==> src/rtl/twinkle_array.sv <==
// N-channel LED twinkle engine: rise/hold/fall envelopes with random and manual triggering,
// a cap on concurrently lit channels, and a first-order sigma-delta PWM per channel.
module twinkle_array #(
    parameter int unsigned CHANNELS   = 24,
    parameter int unsigned IW         = 3,
    parameter int unsigned TICK_WIDTH = 20,
    parameter int unsigned HOLD_W     = 4,
    parameter int unsigned MAX_ACTIVE = 4
) (
    input  logic                          clk,
    input  logic                          rst_n,
    input  logic                          enable,
    input  logic [7:0]                    density,
    input  logic [HOLD_W-1:0]             hold_ticks,
    input  logic                          trig_valid,
    input  logic [7:0]                    trig_idx,
    output logic                          tick,
    output logic [$clog2(CHANNELS+1)-1:0] active_count,
    output logic [CHANNELS*IW-1:0]        intensities,
    output logic [CHANNELS-1:0]           leds
);

    localparam int unsigned CW = $clog2(CHANNELS + 1);
    localparam logic [IW-1:0] FS = {IW{1'b1}};

    localparam logic [1:0] S_IDLE = 2'd0;
    localparam logic [1:0] S_RISE = 2'd1;
    localparam logic [1:0] S_HOLD = 2'd2;
    localparam logic [1:0] S_FALL = 2'd3;

    logic [TICK_WIDTH-1:0] div_q, div_d;
    logic                  tick_q, tick_d;
    logic [15:0]           lfsr_q, lfsr_d;
    logic                  pend_vld_q, pend_vld_d;
    logic [7:0]            pend_idx_q, pend_idx_d;
    logic [CW-1:0]         cnt_q, cnt_d;
    logic [1:0]            st_q   [CHANNELS];
    logic [1:0]            st_d   [CHANNELS];
    logic [IW-1:0]         int_q  [CHANNELS];
    logic [IW-1:0]         int_d  [CHANNELS];
    logic [HOLD_W-1:0]     hcnt_q [CHANNELS];
    logic [HOLD_W-1:0]     hcnt_d [CHANNELS];
    logic [IW:0]           acc_q  [CHANNELS];
    logic [IW:0]           acc_d  [CHANNELS];

    logic       man_ok_c;
    logic       rnd_ok_c;
    logic       trig_c;
    logic [7:0] trig_sel_c;

    // Divider, LFSR, pending manual trigger and the single per-tick trigger selection
    always_comb begin
        div_d      = div_q + TICK_WIDTH'(1);
        tick_d     = &div_q;
        lfsr_d     = lfsr_q;
        pend_vld_d = pend_vld_q;
        pend_idx_d = pend_idx_q;
        trig_c     = 1'b0;
        trig_sel_c = 8'd0;

        man_ok_c = trig_valid && (trig_idx < 8'(CHANNELS));
        rnd_ok_c = enable && ({1'b0, lfsr_q[6:0]} < 8'(CHANNELS)) && (lfsr_q[15:8] < density);

        if (man_ok_c) begin
            pend_vld_d = 1'b1;
            pend_idx_d = trig_idx;
        end

        if (tick_q) begin
            lfsr_d     = {lfsr_q[14:0], 1'b0} ^ (lfsr_q[15] ? 16'h002D : 16'h0000);
            pend_vld_d = 1'b0;
            // Manual request beats the random candidate; a same-cycle strobe is the freshest
            if (man_ok_c) begin
                trig_c     = 1'b1;
                trig_sel_c = trig_idx;
            end else if (pend_vld_q) begin
                trig_c     = 1'b1;
                trig_sel_c = pend_idx_q;
            end else if (rnd_ok_c) begin
                trig_c     = 1'b1;
                trig_sel_c = {1'b0, lfsr_q[6:0]};
            end
        end
    end

    // Per-channel envelope FSM, PWM accumulator and next active count
    always_comb begin
        cnt_d = '0;
        for (int c = 0; c < CHANNELS; c++) begin
            st_d[c]   = st_q[c];
            int_d[c]  = int_q[c];
            hcnt_d[c] = hcnt_q[c];
            acc_d[c]  = {1'b0, acc_q[c][IW-1:0]} + {1'b0, int_q[c]};
            if (tick_q) begin
                case (st_q[c])
                    S_IDLE: begin
                        if (trig_c && (trig_sel_c == 8'(c)) && (cnt_q < CW'(MAX_ACTIVE))) begin
                            int_d[c]  = IW'(1);
                            hcnt_d[c] = hold_ticks;
                            st_d[c]   = (FS == IW'(1)) ? S_HOLD : S_RISE;
                        end
                    end
                    S_RISE: begin
                        int_d[c]  = int_q[c] + IW'(1);
                        hcnt_d[c] = hold_ticks;
                        if (int_d[c] == FS) begin
                            st_d[c] = S_HOLD;
                        end
                    end
                    S_HOLD: begin
                        if (hcnt_q[c] == '0) begin
                            st_d[c] = S_FALL;
                        end else begin
                            hcnt_d[c] = hcnt_q[c] - HOLD_W'(1);
                        end
                    end
                    default: begin
                        int_d[c] = int_q[c] - IW'(1);
                        if (int_q[c] == IW'(1)) begin
                            st_d[c] = S_IDLE;
                        end
                    end
                endcase
            end
            if (st_d[c] != S_IDLE) begin
                cnt_d = cnt_d + CW'(1);
            end
        end
    end

    always_ff @(posedge clk or negedge rst_n) begin
        if (!rst_n) begin
            div_q      <= '0;
            tick_q     <= 1'b0;
            lfsr_q     <= 16'hFFFF;
            pend_vld_q <= 1'b0;
            pend_idx_q <= 8'd0;
            cnt_q      <= '0;
            for (int c = 0; c < CHANNELS; c++) begin
                st_q[c]   <= S_IDLE;
                int_q[c]  <= '0;
                hcnt_q[c] <= '0;
                acc_q[c]  <= '0;
            end
        end else begin
            div_q      <= div_d;
            tick_q     <= tick_d;
            lfsr_q     <= lfsr_d;
            pend_vld_q <= pend_vld_d;
            pend_idx_q <= pend_idx_d;
            cnt_q      <= cnt_d;
            for (int c = 0; c < CHANNELS; c++) begin
                st_q[c]   <= st_d[c];
                int_q[c]  <= int_d[c];
                hcnt_q[c] <= hcnt_d[c];
                acc_q[c]  <= acc_d[c];
            end
        end
    end

    always_comb begin
        intensities = '0;
        leds        = '0;
        for (int c = 0; c < CHANNELS; c++) begin
            intensities[c*IW +: IW] = int_q[c];
            leds[c]                 = acc_q[c][IW];
        end
    end

    assign tick         = tick_q;
    assign active_count = cnt_q;

endmodule

==> config.mk <==
export PLATFORM = asap7
export DESIGN_NAME = twinkle_array
export DESIGN_NICKNAME = d
export VERILOG_FILES = /design/src/rtl/twinkle_array.sv
export SDC_FILE = /design/constraint.sdc
export NUM_CORES = 1
export LEC_CHECK = 0
export ABC_AREA = 1
export ABC_CLOCK_PERIOD_IN_PS = 3580
export BUFFER_PORTS_ARGS = -buffer_cell BUFx2_ASAP7_75t_R
export CAP_MARGIN = 0
export CELL_PAD_IN_SITES_DETAIL_PLACEMENT = 1
export CELL_PAD_IN_SITES_GLOBAL_PLACEMENT = 2
export CORE_ASPECT_RATIO = 0.9
export CORE_UTILIZATION = 35
export CORNER = TC
export DETAILED_ROUTE_END_ITERATION = 10
export MAX_ROUTING_LAYER = M5
export PLACE_DENSITY = 0.81
export REMOVE_ABC_BUFFERS = 1
export SETUP_SLACK_MARGIN = 15.0
export SLEW_MARGIN = 20
export SYNTH_ARGS = -nofsm -noshare
export SYNTH_HDL_FRONTEND = slang
export SYNTH_SLANG_ARGS = --single-unit
==> constraint.sdc <==
# times in ps, capacitances in fF
create_clock -name clk -period 3580 [get_ports clk]
set_input_delay 179 -clock clk [delete_from_list [all_inputs] [get_ports clk]]
set_output_delay 179 -clock clk [all_outputs]
set_load 1 [all_outputs]
=== Yosys cells after proc, flatten, opt, wreduce, memory -nomap -nowiden ===
Index checks and enable logic that the tools add are counted.

* Bits in registers: 363
* Input port bits: 24

* Add/subtract/negate cells: 120
* Order comparisons: 4
* Equality and inequality tests: 167
* Muxes and demuxes: 299
* Bitwise gates (word level): 25
* Reduce and logical (&&, ||, !) cells: 198

{| class="wikitable"
|+ Operators with widths
! kind !! count
|-
| $pmux 4 s3 || 24
|-
| $mux 2 || 120
|-
| $pmux 3 s3 || 24
|-
| $mux 4 || 48
|-
| $pmux 2 s3 || 24
|-
| $add 5x1->5 const B || 23
|-
| $mux 5 || 23
|-
| $add 3x3->4 || 24
|-
| $logic_not 4->1 || 24
|-
| $ne 2x2->1 const B || 48
|-
| $reduce_and 4->1 || 24
|-
| $sub 4x1->4 const B || 24
|-
| $add 3x1->3 const B || 24
|-
| $eq 3x1->1 const B || 24
|-
| $eq 3x3->1 const B || 24
|-
| $mux 3 || 24
|-
| $reduce_and 3->1 || 24
|-
| $reduce_bool 3->1 || 24
|-
| $sub 3x1->3 const B || 24
|-
| $eq 8x4->1 const B || 8
|-
| $eq 8x5->1 const B || 8
|-
| $logic_and 1x1->1 || 51
|-
| $reduce_bool 2->1 || 25
|-
| $eq 2x1->1 const B || 24
|-
| 18 further kinds || 99
|}

=== Longest topological paths before layout ===
Gate-level depths: netlist of run 1.

* Word-level depth: 61
* Gate-level depth with buffers: 47

=== Least setup slack after synthesis of run 1 ===
No wires, ideal clock.

* Kind: input port to flip-flop
* Start: in trig_idx[6]
* End: reg cnt_q[4] (netlist: active_count[4])
* Data arrival time: 1325.6 ps
* Required time: 3556.9 ps
* Setup slack: 2231.3 ps
* Cell stages on the path: 44
* Cells stage by stage: INVx1 -> NAND2x1 -> NOR2x1 -> OAI21x1 -> INVx3 -> AO21x1 -> INVx1 -> AOI21x1 -> NAND2x1 -> INVx1 -> AND3x1 -> AOI21x1 -> OAI21x1 -> INVx2 -> NAND2x1 -> AOI21x1 -> OAI21x1 -> FAx1 -> [8 not listed] -> NAND2x1 -> NOR2x1 -> OAI21x1 -> AOI21x1 -> NOR2x1 -> NAND2x1 -> NAND3x1 -> INVx1 -> FAx1 -> INVx1 -> OR2x2 -> NAND2x1 -> XNOR2x2 -> FAx1 -> AND2x2 -> AOI21x1 -> INVx1 -> OAI21x1

* Word-level cells in the longest chain between the ends: 58
* Elaborated cells on any way between the ends: 221
* Those cells by class: 23 x add/sub; 1 x order compare; 23 x eq/ne; 100 x mux; 74 x reduce/logical

{| class="wikitable"
|+ Ends and longest elaborated chain
! item !! line !! source
|-
| start, declared || 16 || <nowiki>input logic [7:0] trig_idx,</nowiki>
|-
| $lt 8x5->1 || 61 || <nowiki>man_ok_c = trig_valid && (trig_idx < 8'(CHANNELS));</nowiki>
|-
| $logic_and 1x1->1 || 61 ||
|-
| $mux 8 || 73 || <nowiki>if (man_ok_c) begin</nowiki>
|-
| $mux 8 || 69 || <nowiki>if (tick_q) begin</nowiki>
|-
| $logic_not 8->1 || 97 || <nowiki>if (trig_c && (trig_sel_c == 8'(c)) && (cnt_q < CW'(MAX_ACTIVE))) begin</nowiki>
|-
| $logic_and 1x1->1 (2 in a row) || 97 ||
|-
| $mux 2 || 97 ||
|-
| $pmux 2 s3 || 95 || <nowiki>case (st_q[c])</nowiki>
|-
| [42 not listed] || - ||
|-
| $mux 5 || 125 || <nowiki>if (st_d[c] != S_IDLE) begin</nowiki>
|-
| $add 5x1->5 || 126 || <nowiki>cnt_d = cnt_d + CW'(1);</nowiki>
|-
| $mux 5 || 125 ||
|-
| $add 5x1->5 || 126 ||
|-
| $mux 5 || 125 ||
|-
| $add 5x1->5 || 126 ||
|-
| $mux 5 * || 125 ||
|-
| via cnt_d[4] || 36 || <nowiki>logic [CW-1:0] cnt_q, cnt_d;</nowiki>
|-
| end signal, assigned || 151 || <nowiki>cnt_q <= cnt_d;</nowiki>
|-
| end, declared || 36 ||
|}

The timed path passes the listed nets; every way through them passes the cells marked *.
A chain may end at the register's enable or synchronous reset.

=== Final worst setup path of run 1 ===
* Start: reg tick_q (netlist: tick)
* End: reg cnt_q[4] (netlist: active_count[4])

* Word-level cells in the longest chain between the ends: 55
* Elaborated cells on any way between the ends: 217
* Those cells by class: 23 x add/sub; 23 x eq/ne; 98 x mux; 73 x reduce/logical

{| class="wikitable"
|+ Ends and longest elaborated chain
! item !! line !! source
|-
| start, declared || 32 || <nowiki>logic tick_q, tick_d;</nowiki>
|-
| start signal, assigned || 147 || <nowiki>tick_q <= tick_d;</nowiki>
|-
| $mux 8 || 69 ||
|-
| $logic_not 8->1 || 97 ||
|-
| $logic_and 1x1->1 (2 in a row) || 97 ||
|-
| $mux 2 || 97 ||
|-
| $pmux 2 s3 || 95 ||
|-
| $mux 2 || 94 || <nowiki>if (tick_q) begin</nowiki>
|-
| $reduce_bool 2->1 || 125 ||
|-
| $mux 1 || 125 ||
|-
| [39 not listed] || - ||
|-
| $mux 5 || 125 ||
|-
| $add 5x1->5 || 126 ||
|-
| $mux 5 || 125 ||
|-
| $add 5x1->5 || 126 ||
|-
| $mux 5 || 125 ||
|-
| $add 5x1->5 || 126 ||
|-
| $mux 5 * || 125 ||
|-
| via cnt_d[4] || 36 ||
|}

Marks and branches as above.

==> results of run 1 <==
placed cells by master, fill, tap and decap left out, types with 6 or more instances in the layout:
| master | Yosys | final |
|---|---|---|
| BUFx8 | 0 | 8 |
| INVx2 | 6 | 6 |
| OA211x2 | 7 | 7 |
| XNOR2x2 | 53 | 53 |
| BUFx16f | 0 | 21 |
| OA21x2 | 79 | 79 |
| NAND3x1 | 17 | 17 |
| AO221x1 | 6 | 6 |
| OA22x2 | 19 | 19 |
| BUFx2 | 105 | 127 |
| BUFx3 | 1 | 12 |
| AND3x1 | 131 | 131 |
| OR3x1 | 63 | 63 |
| OR4x1 | 6 | 6 |
| INVx3 | 1 | 6 |
| OR2x2 | 19 | 19 |
| TIEHIx1 | 1 | 363 |
| AO21x1 | 349 | 349 |
| NOR2x1 | 401 | 401 |
| AOI21x1 | 118 | 118 |
| XOR2x2 | 98 | 98 |
| AO32x1 | 27 | 27 |
| INVx1 | 505 | 504 |
| DFFASRHQNx1 | 363 | 363 |
| NAND2x1 | 122 | 122 |
| AND2x2 | 134 | 134 |
| FAx1 | 54 | 54 |
| AOI22x1 | 8 | 8 |
| OAI21x1 | 120 | 120 |
power groups by stage:
stage | sequential, W | combinational (W) | clock (W)
after floorplan | 0.0000826 | 0.00000885 | 0
after global placement | 0.0000827 | 0.0000131 | 0
after detailed placement | 0.0000827 | 0.0000131 | 0
after CTS | 0.0000807 | 0.0000131 | 0.000102
after global routing | 0.0000806 | 0.0000142 | 0.000106
final | 0.0000807 | 0.0000132 | 0.0000996
layout make-up:
class / instances / area [µm²] / area share
Timing Repair Buffer: 139 / 10.8 / 0.0272
Sequential cell: 363 / 138 / 0.345
Multi-Input combinational cell: 1859 / 194 / 0.486
Tap cell: 281 / 8.19 / 0.0205
Tie cell: 363 / 15.9 / 0.0398
Inverter: 512 / 22.5 / 0.0565
Clock buffer: 35 / 9.00 / 0.0225
Clock inverter: 7 / 1.11 / 0.00278
layer usage:
metal | GRT usage | share of wire | wire length (µm) | up-vias
M7 | - | 0 | 0 | -
M6 | - | 0 | 0 | 0
M5 | 0.00830 | 0.016 | 118 | 0
M4 | 0.0146 | 0.060 | 439 | 114
M3 | 0.148 | 0.47 | 3480 | 721
M2 | 0.200 | 0.45 | 3340 | 14000
M1 | - | - | - | 9377
through the flow:
| step | instance area (µm²) | setup slack, ps | hold slack [ps] |
|---|---|---|---|
| 2_1_floorplan | 370 | 1834 | 51.0 |
| 3_3_place_gp | 389 | 2118 | 52.8 |
| 3_5_place_dp | 389 | 2105 | 53.4 |
| 4_1_cts | 399 | 2184 | 55.7 |
| 5_1_grt | 399 | 2122 | 57.3 |
| 6_report | 399 | 2195 | 55.1 |
state kept, by name, summed over array words and instances, names as in the netlist, 5 cells and up:
signal	cells
active_count	5
hcnt_q	96
st_q	48
leds	24
intensities	72
acc_q	72
pend_idx_q	8
div_q	20
lfsr_q	16
path summary, 6_finish.rpt:
| kind | startpoint | end | slack (ps) | cells after the start |
|---|---|---|---|---|
| hold / removal | div_q[0] | div_q[0] | 55 | 0 |
| min in group asynchronous | rst_n | leds[21] | 81 | 1 |
| hold reg to reg | div_q[0] | div_q[0] | 55 | 0 |
| setup / recovery | tick | active_count[4] | 2195 | 40 |
| setup reg to reg | tick | active_count[4] | 2195 | 40 |
| max in group asynchronous | rst_n | lfsr_q[4] | 3260 | 3 |
cells by family (layout without fill, tap and decap cells):
| family | count (synthesis) | after routing | synth area share |
|---|---|---|---|
| AO/OA/AOI/OAI | 741 | 741 | 0.211 |
| buffers and inverters | 620 | 693 | 0.0843 |
| flip-flops | 363 | 363 | 0.380 |
| AND/OR/NAND/NOR | 911 | 911 | 0.227 |
| other | 1 | 363 | 0.000121 |
| adder cells (fa/ha/maj) | 55 | 55 | 0.0308 |
| XOR/XNOR | 152 | 152 | 0.0674 |
worst register-to-register path: cells and delay by family (launching register included):
kind	cells	stage delay (ps)
XOR/XNOR	3	137
flip-flops	1	88
AO/OA/AOI/OAI	9	203
buffers and inverters	9	267
adder cells (fa/ha/maj)	5	311
AND/OR/NAND/NOR	14	353
==> flow_metrics.tcl, run 1 <==
set metrics [dict create \
    status "complete, no violations" \
    ys_seq_area_frac 0.380 \
    worst_path_dominant_cell_family "simple AND/OR/NAND/NOR gates" \
    clk-insertion-delay-late_ps 101 \
    grt_pass1_wl_um 11700 \
    vias_per_cell 6.82 \
    post-synth-top-count-cell "INVx1" \
    slowest_stage "FAx1" \
    slowest_delay_ps 106 \
    fp.dieW_um 35.9 \
    crit_type "reg2reg" \
    std_cell_rows 112 \
    critPathBufInv 9 \
    power.share.sequential 0.417 \
    syn_area_per_cell_um2 0.127 \
    routed_wl_um 7380 \
    cts_resized 0 \
    fmax_ghz 0.722 \
    cp.required_ps 3655 \
    yosysTopAreaCell "DFFASRHQNx1" \
    drt_iter0_drc 491 \
    synth_cell_types 39 \
    gp_congestion 0.602 \
    fillCellCount 6421 \
    synth_area_um2 362 \
    swShare 0.286 \
    ctsRootBufferMaster "BUFx8" \
    peakVddDrop_mv 0.395 \
    grt_pass1_vias 22600 \
    pwr-share-clk 0.515 \
    clock_path_buffers 3 \
    final_antenna_net_count 0 \
    final_hold_viol_count 0 \
    htreeDepth 1 \
    wl_per_cell_um 2.07 \
    finClkSkew_ps 13.1 \
    drive_gt1_frac 0.186 \
    dp.cells 3516 \
    critPathArrivalTime_ps 1459 \
    p_total_w 0.000194 \
    core-area_um2 1020 \
    drtPass1Iterations 4 \
    grt_max_degree 75 \
    area_growth_pct 10.2 \
    die_y_um 32.5 \
    p_per_area_nw_per_um2 485 \
    cap_violations 0 \
    crit_path_start_kind "flip-flop" \
    synth_flop_cell "DFFASRHQNx1" \
    port_buffers 125 \
    yosysWarnings 1 \
    dp_hpwl_um 5510 \
    min_path_type "reg2reg" \
    cts_sinks 363 \
    synthTopCellsByArea "DFFASRHQNx1 38%, NOR2x1 9.7%, AO21x1 8.4%, INVx1 6.1%, XOR2x2 4.3%" \
    gr-usage-all-layers 0.0987 \
    worst-path-max-fanout 33 \
    maxSlewHeadroom 0.274 \
    end_kind "flip-flop" \
    num_vias 24300 \
    start_util 0.354 \
    setup_viol 0 \
    nets 3340 \
    path_clk_slew_ps 18 \
    grt-ovfl-total 0 \
    syn_inst 2843 \
    numCtsBuffers 24 \
    p_comb_frac 0.068 \
    rsz0062_at_grt "false" \
    synth_common_cells "505 x INVx1, 401 x NOR2x1, 363 x DFFASRHQNx1, 349 x AO21x1, 134 x AND2x2" \
    dieArea_um2 1170 \
    ys_async_sr_fraction 1.00 \
    cts_tree "built" \
    cts_setup_buffers 0 \
    yosys.area.top_type_share 0.380 \
    critPathMostFrequentCell "INVx1" \
    drc 0 \
    p_int_w 0.000138 \
    fin_util 0.390 \
    ys_ff_latch 363 \
    fin_tns_setup_ps 0 \
    ios 126 \
    finalCriticalPeriod_ps 1385 \
    diodes 0 \
    tightest_slew_ps 232 \
    p_sw_w 0.0000553 \
    leakage_nw 342 \
    fin_cells 3559 \
    slew_viol_final 0 \
    fin_crit_sh 0.387 \
    hold_buffers 0 \
]
No activity file was read; power rests on OpenSTA's default activity.
==> run 2, diff against run 1 <==
- ABC_CLOCK_PERIOD_IN_PS: 3580 -> 1140
- PLACE_DENSITY: 0.81 -> 0.83
- clock period: 3580 -> 1140 ps (I/O delays scaled with it)
==> run 2 against run 1 <==
Net effect:
- the flow now finishes with violations (negative setup slack)
- cell area increased by 3.4%
- global-route usage is 0.20 points higher
- highest routed layer unchanged
- sequential share of layout area down 1.1 points
- critical endpoint is now active_count[2]
- die area unchanged
- utilization rose by 1.3 points
- maximum frequency up 20%
==> flow_metrics.tcl, run 2 (synthesis results as in run 1) <==
set metrics [dict create \
    place_area_um2 401 \
    finClkSkew_ps 10.8 \
    start_util 0.354 \
    std_cell_rows 112 \
    vias_per_cell 6.72 \
    slew_viol_final 0 \
    power.share.sequential 0.431 \
    seq_area_um2 138 \
    final_hold_viol_count 0 \
    worst-path-max-fanout 7 \
    drtPass1Iterations 4 \
    wl_m3_um 3560 \
    area_growth_pct 14.0 \
    fin_crit_sh 1.01 \
    dieArea_um2 1170 \
    slowest_stage "DFFASRHQNx1" \
    m2_length_um 3370 \
    ctsRootBufferMaster "BUFx8" \
    worst_path_dominant_cell_family "XOR/XNOR gates" \
    critPathArrivalTime_ps 1229 \
    setup_viol 3 \
    peakVddDrop_mv 1.47 \
    fp.dieW_um 35.9 \
    min_path_type "in2reg" \
    final_antenna_net_count 0 \
    critPathMostFrequentCell "XNOR2x2" \
    fin_cells 3718 \
    fillCellCount 6530 \
    dp_hpwl_um 5660 \
    drc 0 \
    cp.required_ps 1215 \
    crit_type "reg2reg" \
    diodes 0 \
    p_sw_w 0.000167 \
    end_kind "flip-flop" \
    p_int_w 0.000421 \
    die_y_um 32.5 \
    numCtsBuffers 23 \
    maxSlewHeadroom 0.314 \
    slowest_delay_ps 63 \
    ios 126 \
    routed_wl_um 7540 \
    violations "negative setup slack" \
    clock_path_buffers 3 \
    gp_congestion 0.608 \
    setup_slack_ps -13.8 \
    grt-ovfl-total 0 \
    finish.instance_area_um2 413 \
    final_common_cell "INVx1" \
    num_vias 25000 \
    critPathBufInv 11 \
    clk-insertion-delay-late_ps 100 \
    wl_m4_um 474 \
    grt_pass1_vias 23400 \
    grt_pass1_wl_um 12000 \
    fmax_ghz 0.867 \
    cts_tree "built" \
    largest_register_ffs 96 \
    multi_input_area_um2 194 \
    fin_util 0.403 \
    finalCriticalPeriod_ps 1154 \
    path_clk_slew_ps 16 \
    htreeDepth 1 \
    cap_violations 0 \
    dp.cells 3649 \
    rsz0062_at_grt "true" \
    grt_max_degree 54 \
    wl_per_cell_um 2.03 \
    pwr-share-clk 0.498 \
    tightest_slew_ps 219 \
    drt_iter0_drc 513 \
    port_buffers 125 \
    regMostFlops "hcnt_q" \
    cts_sinks 363 \
    p_total_w 0.000588 \
    mostFrequentLayoutCells "498 x INVx1, 397 x NOR2x1, 363 x DFFASRHQNx1, 363 x TIEHIx1, 349 x AO21x1" \
    crit_path_start_kind "flip-flop" \
    status "complete, but fails checks" \
    core-area_um2 1020 \
    drive_gt1_frac 0.227 \
    gr-usage-all-layers 0.101 \
    nets 3501 \
    leakage_nw 374 \
    swShare 0.284 \
    p_per_area_nw_per_um2 1430 \
    p_comb_frac 0.071 \
]
[run 2: cell count changes in the layout (fill, tap and decap cells not counted), moves of 2 or more]
cell and change:
NOR2x2 +4, BUFx6f +9, BUFx2 +14, INVx2 +6, NAND2x1 -3, NAND2x2 +3, INVx1 -6, NOR2x1 -4
BUFx10 -2, INVx3 -4, BUFx3 +144
[run 2: layout make-up]
type,count,area share
Tie cell,363,0.0385
Multi-Input combinational cell,1859,0.471
Timing Repair Buffer,301,0.0610
Tap cell,281,0.0199
Clock inverter,2,0.000636
Clock buffer,37,0.0208
Inverter,512,0.0548
Sequential cell,363,0.333
[run 2: final timing paths]
kind / start / end / slack, ps / depth (start not counted)
min reg2reg: div_q[0] / div_q[0] / 55 / 0
min in group asynchronous: rst_n / lfsr_q[3] / 16 / 3
max reg2reg: lfsr_q[15] / active_count[2] / -14 / 47
max in group asynchronous: rst_n / intensities[44] / 942 / 5
max: lfsr_q[15] / active_count[2] / -14 / 47
min: trig_idx[4] / pend_idx_q[4] / 13 / 4
[run 2: layer usage]
| metal | GRT usage | vias up | part of all wire |
|---|---|---|---|
| M2 | 0.203 | 14400 | 0.45 |
| M3 | 0.151 | 763 | 0.47 |
| M4 | 0.0149 | 105 | 0.063 |
| M6 | - | 0 | 0 |
| M1 | - | 9696 | - |
| M7 | - | - | 0 |
| M5 | 0.00975 | 0 | 0.018 |
[run 2: repair_timing]
action / in CTS / in global routing
gates resized for setup: 9 / 4
setup buffers: 11 / 10
pin swaps: 46 / 44
endpoints found under the setup margin: 4 / 4
hold endpoints to repair: 39 / 0
hold buffers: 9 / 0
[run 2: power by group through the flow]
stage	clock (W)	sequential, W	combinational, W
6_report	0.000293	0.000253	0.0000417
5_1_grt	0.000311	0.000253	0.0000451
4_1_cts	0.000301	0.000253	0.0000420
3_5_place_dp	0	0.000260	0.0000412
3_3_place_gp	0	0.000260	0.0000409
2_1_floorplan	0	0.000259	0.0000273
[run 2: through the flow]
| stage | setup TNS [ps] | hold slack, ps | worst slack, ps |
|---|---|---|---|
| after floorplan | -2718 | 30.3 | -606 |
| after global placement | -95.7 | 52.3 | -32.5 |
| after detailed placement | -163 | 52.8 | -51.6 |
| final | -28.9 | 13.2 | -13.8 |
| after global routing | -203 | 7.94 | -59.8 |
| after CTS | -51.2 | 2.68 | -19.8 |
[run 2: worst register-to-register path: cells and delay by family (launching register included)]
family	cells	stage delay [ps]
compound gates	10	200
xor+xnor	10	349
fa+ha+maj	1	46
buf+inv	11	196
flops	1	63
simple gates	15	277
==> run 3, diff against run 2 <==
- ABC_AREA: 1 -> unset
- GPL_TIMING_DRIVEN: unset -> 0
==> run 3 against run 2 <==
Net effect:
- the flow still finishes with violations (negative setup slack)
- area after synthesis decreased by 0.16%
- count of clock-buffer cells in the layout is 6 lower
- sequential power fell by 2%
- routed wire length up 8.1%
- cell count down 6.2%
- utilization shrank 0.64 points
- setup slack got worse by 26 ps
- maximum frequency down 2.2%
- combinational power fell by 11%
- register-to-register slack got worse by 26 ps
- global-route usage increased by 0.49 points
- critical path type unchanged
- largest cell class unchanged
==> flow_metrics.tcl, run 3 <==
set metrics [dict create \
    status "complete, but fails checks" \
    violations "negative setup slack" \
    num_vias 26600 \
    yosys.area.top_type_share 0.381 \
    cap_violations 0 \
    reg2regPathDepth 39 \
    drive_gt1_frac 0.243 \
    fin_util 0.397 \
    peakVddDrop_mv 1.02 \
    drc 0 \
    r2r_slack_ps -39 \
    grt_max_degree 79 \
    setup_slack_ps -39.3 \
    ys_async_sr_fraction 1.00 \
    grt_pass1_vias 23900 \
    p_per_area_nw_per_um2 1440 \
    std_cell_rows 112 \
    fp.dieW_um 35.9 \
    ctsRootBufferMaster "BUFx8" \
    maxSlewHeadroom 0.336 \
    drtPass1Iterations 4 \
    final_hold_viol_count 0 \
    post-synth-top-count-cell "INVx1" \
    htreeDepth 1 \
    cp.required_ps 1214 \
    crit_path_start_kind "flip-flop" \
    finClkSkew_ps 12.3 \
    min_path_type "in2async" \
    fmax_ghz 0.848 \
    synth_cell_types 46 \
    critPathMostFrequentCell "FAx1" \
    crit_type "reg2reg" \
    drt_iter0_drc 725 \
    path_clk_slew_ps 16 \
    synth_common_cells "402 x INVx1, 363 x DFFASRHQNx1, 269 x AO21x1, 159 x BUFx2, 141 x AND3x1" \
    clock_path_buffers 3 \
    finish.instance_area_um2 406 \
    synthTopCellsByArea "DFFASRHQNx1 38%, AO21x1 6.5%, INVx1 4.9%, OA21x2 3.9%, AND3x1 3.4%" \
    syn_inst 2742 \
    grt_pass1_wl_um 12700 \
    grt-ovfl-total 0 \
    multi_input_area_um2 194 \
    cts_tree "built" \
    mostFrequentLayoutCells "401 x INVx1, 363 x DFFASRHQNx1, 363 x TIEHIx1" \
    nets 3268 \
    leakage_nw 371 \
    routed_wl_um 8150 \
    clk-insertion-delay-late_ps 98 \
    vias_per_cell 7.63 \
    worst-path-max-fanout 7 \
    seq_area_um2 138 \
    largest_register_ffs 96 \
    gp_congestion 0.610 \
    ios 126 \
    slew_viol_final 0 \
    numCtsBuffers 23 \
    regMostFlops "hcnt_q" \
    diodes 0 \
    r2r-start "tick" \
    synth_flop_cell "DFFASRHQNx1" \
    finalCriticalPeriod_ps 1179 \
    ys_ff_latch 363 \
    fillCellCount 6287 \
    core-area_um2 1020 \
    ys_seq_area_frac 0.381 \
    yosysTopAreaCell "DFFASRHQNx1" \
    gr-usage-all-layers 0.106 \
    final_common_cell "INVx1" \
    cts_sinks 363 \
    wl_per_cell_um 2.34 \
    port_buffers 125 \
    final_antenna_net_count 0 \
    dp_hpwl_um 5640 \
    dieArea_um2 1170 \
    end_kind "flip-flop" \
    place_area_um2 387 \
    fin_tns_setup_ps -71.5 \
    area_growth_pct 12.2 \
    slowest_delay_ps 74 \
    setup_viol 2 \
    tightest_slew_ps 213 \
    slowest_stage "DFFASRHQNx1" \
    hold_slack_ps 18.0 \
    rsz0062_at_grt "true" \
    pre_cts_slack_ps -396 \
    fin_crit_sh 1.03 \
    critPathArrivalTime_ps 1253 \
    die_y_um 32.5 \
    yosysWarnings 1 \
    synth_area_um2 362 \
    syn_area_per_cell_um2 0.132 \
    reg2reg_to "active_count[3]" \
    start_util 0.354 \
]
[run 3: changes by cell type in the layout (fill, tap and decap cells not counted), sizes merged, moves of 19 or more]
cell   delta
AND4     +57
NOR2    -310
AOI21    -25
OR3      +59
INV     -101
AO32     +44
OAI22    +19
OAI21    -57
OR4      +90
OA21     +60
OA211    +39
XOR2     -26
AO21     -80
BUF      -77
[run 3: kinds of logic (layout without fill, tap and decap cells)]
logic type,after synthesis,after routing,share of synthesized area
compound gates,774,774,0.233
fa+ha+maj,60,60,0.0327
buf+inv,572,674,0.0843
other cells,1,363,0.000121
xor+xnor,109,109,0.0487
simple gates,863,863,0.220
flops,363,363,0.381
[run 3: routing by layer]
metal,global-route usage,wire [µm],vias to the layer above,share of wire
M4,0.0123,502,106,0.062
M6,-,0,0,0
M2,0.213,3550,15600,0.44
M5,0.00777,114,0,0.014
M7,-,0,-,0
M3,0.163,3980,1020,0.49
M1,-,-,9848,-
[run 3: final cells by class]
cell class                      instances  share of cell area
Clock buffer                           31              0.0201
Clock inverter                         10             0.00216
Inverter                              402              0.0438
Multi-Input combinational cell       1806               0.479
Sequential cell                       363               0.339
Tap cell                              281              0.0202
Tie cell                              363              0.0392
Timing Repair Buffer                  230              0.0559
Timing Repair inverter                  1            0.000288
[run 3: repair_timing]
action / CTS / global route
hold endpoints to repair: 65 / 0
gates resized for setup: 28 / 9
pin swaps: 37 / 35
cloned: 1 / 1
setup buffers: 54 / 26
hold buffers: 4 / 0
endpoints found under the setup margin: 5 / 3
[run 3: power by group]
part           switching, W  internal, W
Clock              0.000144     0.000153
Sequential       0.00000126     0.000247
Combinational     0.0000261    0.0000108
Total              0.000171     0.000412
[run 3: through the flow]
stage | std cells | total power (W)
after floorplan | 2934 | 0.000273
after global routing | 3487 | 0.000604
after detailed placement | 3361 | 0.000290
after global placement | 3340 | 0.000290
final | 3487 | 0.000583
after CTS | 3460 | 0.000588
[run 3: critical path: cells and delay by family (launching register included)]
| kind | cells | cell delay (ps) |
|---|---|---|
| simple gates | 16 | 385 |
| fa+ha+maj | 5 | 234 |
| buf+inv | 10 | 221 |
| compound gates | 6 | 165 |
| flops | 1 | 74 |
| xor+xnor | 2 | 66 |
[run 3: how the worst max path moves through the flow]
| stage | startpoint | to | slack, ps | cells after the start |
|---|---|---|---|---|
| after floorplan | tick | active_count[3] | -1028 | 32 |
| after global placement | tick | active_count[3] | -1689 | 32 |
| after detailed placement | tick | active_count[3] | -396 | 34 |
| after CTS | tick | active_count[3] | -40 | 36 |
| after global routing | tick | active_count[3] | -79 | 40 |
| final | tick | active_count[3] | -39 | 39 |
